==> src/rtl/hex_display_scan_if.sv <==
// hex_display_scan_if: display word/controls from the UI side, panel pins back out
interface hex_display_scan_if #(
    parameter int NUM_DIGITS = 6
);
    logic [4*NUM_DIGITS-1:0] disp;
    logic                    dispValid;
    logic                    blank;
    logic                    lzs;
    logic [6:0]              seg;
    logic                    dp;
    logic [NUM_DIGITS-1:0]   dig;
    modport master (output disp, dispValid, blank, lzs, input seg, dp, dig);
    modport slave (input disp, dispValid, blank, lzs, output seg, dp, dig);
endinterface

==> src/rtl/hex_display_scan.sv <==
// hex_display_scan: frame-latched multiplexed hex driver for a 7-segment panel
module hex_display_scan #(
    parameter int NUM_DIGITS     = 6,
    parameter int CLK_DIV        = 1000,
    parameter int GHOST_CYCLES   = 50,
    parameter bit SEG_ACTIVE_LOW = 1,
    parameter bit DIG_ACTIVE_LOW = 1
) (
    input logic               clk,
    input logic               rst,
    hex_display_scan_if.slave bus
);
    localparam int CW = CLK_DIV > 1 ? $clog2(CLK_DIV) : 1;
    localparam int IW = NUM_DIGITS > 1 ? $clog2(NUM_DIGITS) : 1;
    localparam logic [CW-1:0] CNT_MAX = CW'(CLK_DIV - 1);
    localparam logic [CW-1:0] GHOST = CW'(GHOST_CYCLES);
    localparam logic [IW-1:0] IDX_MAX = IW'(NUM_DIGITS - 1);
    localparam logic [NUM_DIGITS-1:0] ONE = NUM_DIGITS'(1);
    localparam logic [111:0] HEX = {7'h71, 7'h79, 7'h5E, 7'h39, 7'h7C, 7'h77, 7'h6F, 7'h7F,
                                    7'h07, 7'h7D, 7'h6D, 7'h66, 7'h4F, 7'h5B, 7'h06, 7'h3F};
    logic [CW-1:0]           cnt;
    logic [IW-1:0]           idx;
    logic [4*NUM_DIGITS-1:0] shadow;
    logic                    have_data;
    logic                    stale;
    logic                    slot_end;
    logic                    frame_end;
    logic [NUM_DIGITS-1:0]   zero_from;
    logic [3:0]              nib;
    logic                    lit;
    logic [6:0]              seg_q;
    logic [NUM_DIGITS-1:0]   dig_q;
    logic                    dp_q;
    assign slot_end = cnt == CNT_MAX;
    assign frame_end = slot_end && idx == IDX_MAX;
    assign nib = shadow[4*idx +: 4];
    for (genvar g = 0; g < NUM_DIGITS; g++) begin : g_zero
        assign zero_from[g] = ~|shadow[4*NUM_DIGITS-1:4*g];
    end
    assign lit = !bus.blank && have_data && cnt >= GHOST && !(bus.lzs && idx != '0 && zero_from[idx]);
    // Prescaler, digit index and frame-end latch of the display word
    always_ff @(posedge clk or posedge rst) begin
        if (rst) begin
            cnt       <= '0;
            idx       <= '0;
            shadow    <= '0;
            have_data <= 1'b0;
            stale     <= 1'b0;
        end else begin
            cnt <= slot_end ? '0 : cnt + 1'b1;
            if (slot_end)
                idx <= idx == IDX_MAX ? '0 : idx + 1'b1;
            if (frame_end) begin
                if (bus.dispValid) begin
                    shadow    <= bus.disp;
                    have_data <= 1'b1;
                    stale     <= 1'b0;
                end else begin
                    stale <= have_data;
                end
            end
        end
    end
    // Registered panel drive in active-high form; polarity applied at the pins
    always_ff @(posedge clk or posedge rst) begin
        if (rst) begin
            seg_q <= '0;
            dig_q <= '0;
            dp_q  <= 1'b0;
        end else begin
            seg_q <= lit ? HEX[7*nib +: 7] : 7'h00;
            dig_q <= lit ? ONE << idx : '0;
            dp_q  <= lit && idx == '0 && stale;
        end
    end
    assign bus.seg = SEG_ACTIVE_LOW ? ~seg_q : seg_q;
    assign bus.dp  = SEG_ACTIVE_LOW ? ~dp_q : dp_q;
    assign bus.dig = DIG_ACTIVE_LOW ? ~dig_q : dig_q;
endmodule

==> src/flat_wrapper.sv <==
// flat-port wrapper written by rule: the top's interface ports become plain ports
module hex_display_scan_flat 
#(
    parameter int NUM_DIGITS     = 6,
    parameter int CLK_DIV        = 1000,
    parameter int GHOST_CYCLES   = 50,
    parameter bit SEG_ACTIVE_LOW = 1,
    parameter bit DIG_ACTIVE_LOW = 1
)
  (clk, rst, bus_disp, bus_dispValid, bus_blank, bus_lzs, bus_seg, bus_dp, bus_dig);
  hex_display_scan_if #(.NUM_DIGITS(NUM_DIGITS)) bus_i ();
  input logic clk;
  input logic rst;
  input wire logic [$bits(bus_i.disp)-1:0] bus_disp;
  input wire logic [$bits(bus_i.dispValid)-1:0] bus_dispValid;
  input wire logic [$bits(bus_i.blank)-1:0] bus_blank;
  input wire logic [$bits(bus_i.lzs)-1:0] bus_lzs;
  output wire logic [$bits(bus_i.seg)-1:0] bus_seg;
  output wire logic [$bits(bus_i.dp)-1:0] bus_dp;
  output wire logic [$bits(bus_i.dig)-1:0] bus_dig;
  assign bus_i.disp = bus_disp;
  assign bus_i.dispValid = bus_dispValid;
  assign bus_i.blank = bus_blank;
  assign bus_i.lzs = bus_lzs;
  assign bus_seg = bus_i.seg;
  assign bus_dp = bus_i.dp;
  assign bus_dig = bus_i.dig;
  hex_display_scan #(.NUM_DIGITS(NUM_DIGITS), .CLK_DIV(CLK_DIV), .GHOST_CYCLES(GHOST_CYCLES), .SEG_ACTIVE_LOW(SEG_ACTIVE_LOW), .DIG_ACTIVE_LOW(DIG_ACTIVE_LOW)) u_core (.clk(clk), .rst(rst), .bus(bus_i));
endmodule
==> config.mk <==
export PLATFORM = asap7
export DESIGN_NAME = hex_display_scan_flat
export DESIGN_NICKNAME = d
export VERILOG_FILES = /design/src/rtl/hex_display_scan_if.sv /design/src/rtl/hex_display_scan.sv /design/src/flat_wrapper.sv
export SDC_FILE = /design/constraint.sdc
export NUM_CORES = 1
export LEC_CHECK = 0
export BUFFER_PORTS_ARGS = -buffer_cell BUFx2_ASAP7_75t_R
export CORE_MARGIN = 1.5
export CORE_UTILIZATION = 46
export CORNER = BC
export CTS_CLUSTER_DIAMETER = 40
export DETAILED_ROUTE_END_ITERATION = 12
export GPL_TIMING_DRIVEN = 0
export PLACE_DENSITY = 0.77
export RECOVER_POWER = 50
export SLEW_MARGIN = 20
export SYNTH_ARGS = -nofsm -noshare
export SYNTH_HDL_FRONTEND = slang
export SYNTH_SLANG_ARGS = --single-unit
==> constraint.sdc <==
# times in ps, capacitances in fF
create_clock -name clk -period 390 [get_ports clk]
set_input_delay 78 -clock clk [delete_from_list [all_inputs] [get_ports clk]]
set_output_delay 78 -clock clk [all_outputs]
set_load 5 [all_outputs]
==> qor.csv <==
stage,metric,value,unit
setup_path,cp-end-kind,flop,
drt,first_iter_violations,85,
setup_path,startpoint_type,flop,
sta,drv_slew,54,
power_and_ir_drop,netSwitchingFraction,26.8,%
synthesis,ys_seq_elements,53,
global_route,grt-busiest-layer,M2,
sta,max_freq,4.06,GHz
global_route,track_usage,5.82,%
drt,num_vias,2610,
global_route,grt_use_m2,13.0,%
sta,tightest_slew,329,ps
cts,cts_setup_buffers,0,
setup_path,rr_startpoint,u_core.idx[0],
power_and_ir_drop,p_int,0.000200,W
floorplanning,die_y,12.3,um
setup_path,ff2ff_path_depth,6,
sta,timing.hold.ws,39.3,ps
final_layout,n_antenna_cell,0,
cts,cts_sinks,53,
final_layout,final_cell_mix,"53 x DFFASRHQNx1, 53 x TIEHIx1, 52 x BUFx2",
cts,cts_tree,built,
drt,ant_nets,0,
final_layout,drive_above_1_share,37.7,%
sta,slew_headroom,-2.88,%
cts,htree_levels,2,
synthesis,synth_area_leaders,"DFFASRHQNx1 51%, OA21x2 7.2%, NAND2x1 7.1%",
drt,first_pass_iters,4,
placed_design,io_buffers,42,
min_path,min_path_type,flop to flop,
sta,finalWorstPathRequiredPeriod,246,ps
cts,clk_latency,44,ps
synthesis,yosys.cell_types.count,34,
global_route,use_m3,11.4,%
power_and_ir_drop,switchingPower,0.0000734,W
floorplanning,die_area,150,um2
drt,drc,0,
synthesis,synth_top_area_cell,DFFASRHQNx1,
min_path,hold_path_end,u_core.stale,
cts,clk_pin_slew_worst_paths,34,ps
floorplanning,ios,43,
global_route,grtUsagem4,2.41,%
floorplanning,fp.coreArea,82.3,um2
run,max-cap-violations,1,
cts,numCtsBuffers,5,
synthesis,synth_top_cell_area_share,50.9,%
drt,drt_wl_total,704,um
synthesis,synth_cells,248,
setup_path,rrSetupSlack,144,ps
power_and_ir_drop,p_comb_share,5.7,%
power_and_ir_drop,p_leak,27.8,nW
power_and_ir_drop,peakVddDrop,1.87,mV
cts,cts_root_buf,BUFx2,
power_and_ir_drop,total_power,0.000274,W
synthesis,syn_avg_cell_area,0.159,um2
synthesis,synth-seq-area-share,50.9,%
power_and_ir_drop,power_frac_seq,51.0,%
run_status,status,"complete, but fails checks",
min_path,hold_path_depth,1,
sta,final.setup.tns,0,ps
sta,final-hold-violation-count,0,
synthesis,ys_async_sr_fraction,100,%
run_status,violations,"capacitance limit, slew limit",
drt,post_drt_wl_per_cell,1.69,um
sta,finalSetupViolations,0,
setup_path,crit_required,418,ps
setup_path,reg2reg_to,u_core.seg_q[3],
cts,post_cts_resized,0,
final_layout,fin_cells,416,
final_layout,area_growth,20.7,%
sta,rsz0062_at_grt,false,
global_route,grt_pass1_vias,2484,
placed_design,place.gp.congestion,0.528,
floorplanning,die_w,12.3,um
cts,cts_buffer_depth,2,
synthesis,yosys_warnings,1,
synthesis,synth_area,39.5,um2
sta,worst_clock_skew,6.01,ps
setup_path,crit_arrival,274,ps
global_route,grt_max_degree,54,
floorplanning,start_util,48.0,%
global_route,grt_pass1_wl,1150,um
synthesis,synthFlopType,DFFASRHQNx1,
placed_design,dp.cells,408,
cts,postCtsHoldBufs,0,
floorplanning,num_rows,33,
sta,period_share,63.2,%
min_path,hp-start,u_core.stale,
drt,routed_via_density,6.27,
placed_design,hpwl,547,um
global_route,overflow,0,
setup_path,path_class,flop to flop,
power_and_ir_drop,p_per_area,5740,nW/um2
power_and_ir_drop,clockPowerShare,43.2,%
final_layout,num-nets-final,378,
setup_path,path_max_fanout,9,
state kept, by name, indices dropped and copies added (netlist names):
name              count
u_core.shadow        24
u_core.cnt           10
u_core.seg_q          7
u_core.dig_q          6
u_core.idx            3
u_core.dp_q           1
u_core.have_data      1
u_core.stale          1
layer usage:
metal	routed length, um	part of all wire [%]
M7	0	0
M6	0	0
M5	22	3.1
M4	70	9.9
M3	347	49
M2	264	38
worst max-delay path, cell delays in order, from the launching register on:
cell and delay, ps:
DFFASRHQNx1 63, INVx2 18, AND2x2 28, AOI221x1 45, NAND2x1 30, OR3x1 19
AND4x2 25
metrics by stage:
step / utilization [%] / cell area (um2) / worst slack (ps)
after detailed placement: 56.8 / 46.8 / 149
after floorplan: - / 41.8 / 160
final: 57.9 / 47.7 / 144
after global routing: 57.9 / 47.7 / 137
after CTS: 57.9 / 47.7 / 146
after global placement: 56.8 / 46.8 / 152
cell families after synthesis:
logic type               share of synthesized area [%]
AO/OA/AOI/OAI                                     20.1
XOR/XNOR                                          2.03
adder cells (fa/ha/maj)                          0.332
buffers and inverters                             4.95
flip-flops                                        50.9
other                                            0.111
AND/OR/NAND/NOR                                   21.6
synth_stat cells, types with 3 or more instances:
master,count
DFFASRHQNx1,53
NAND2x1,32
OA21x2,28
AND3x1,11
AO21x1,11
OA211x2,11
AND2x2,10
OAI21x1,10
OR3x1,10
INVx1,9
AND4x1,6
NOR2x1,6
OR2x2,5
OR4x1,5
AOI21x1,4
BUFx2,4
BUFx6f,4
AO221x1,3
AOI221x1,3
INVx2,3
XOR2x2,3
final cells by class:
type	count	area (um2)
tap	66	1.92
inverter	13	0.671
timing repair buffer	42	3.06
multi-input combinational	169	17.4
fill	471	34.6
sequential	53	20.1
buffer	12	1.28
clock buffer	8	0.904
tie	53	2.32
power groups by stage:
stage | Sequential, W | Clock [W] | Combinational [W]
after floorplan | 0.000144 | 0 | 0.00000799
after CTS | 0.000139 | 0.000120 | 0.0000156
after detailed placement | 0.000144 | 0 | 0.0000156
after global placement | 0.000144 | 0 | 0.0000154
after global routing | 0.000140 | 0.000125 | 0.0000168
final | 0.000140 | 0.000118 | 0.0000156
worst max path at each step:
stage / from / to / slack [ps] / cells after the start
CTS: u_core.cnt[0] / u_core.cnt[9] / 146 / 7
detailed placement: u_core.cnt[0] / u_core.cnt[9] / 149 / 7
floorplan: u_core.cnt[0] / u_core.cnt[9] / 160 / 7
finish: u_core.idx[0] / u_core.seg_q[3] / 144 / 6
global route: u_core.cnt[1] / u_core.cnt[9] / 137 / 7
global placement: u_core.cnt[0] / u_core.cnt[9] / 152 / 7
No activity file was read; power rests on OpenSTA's default activity.
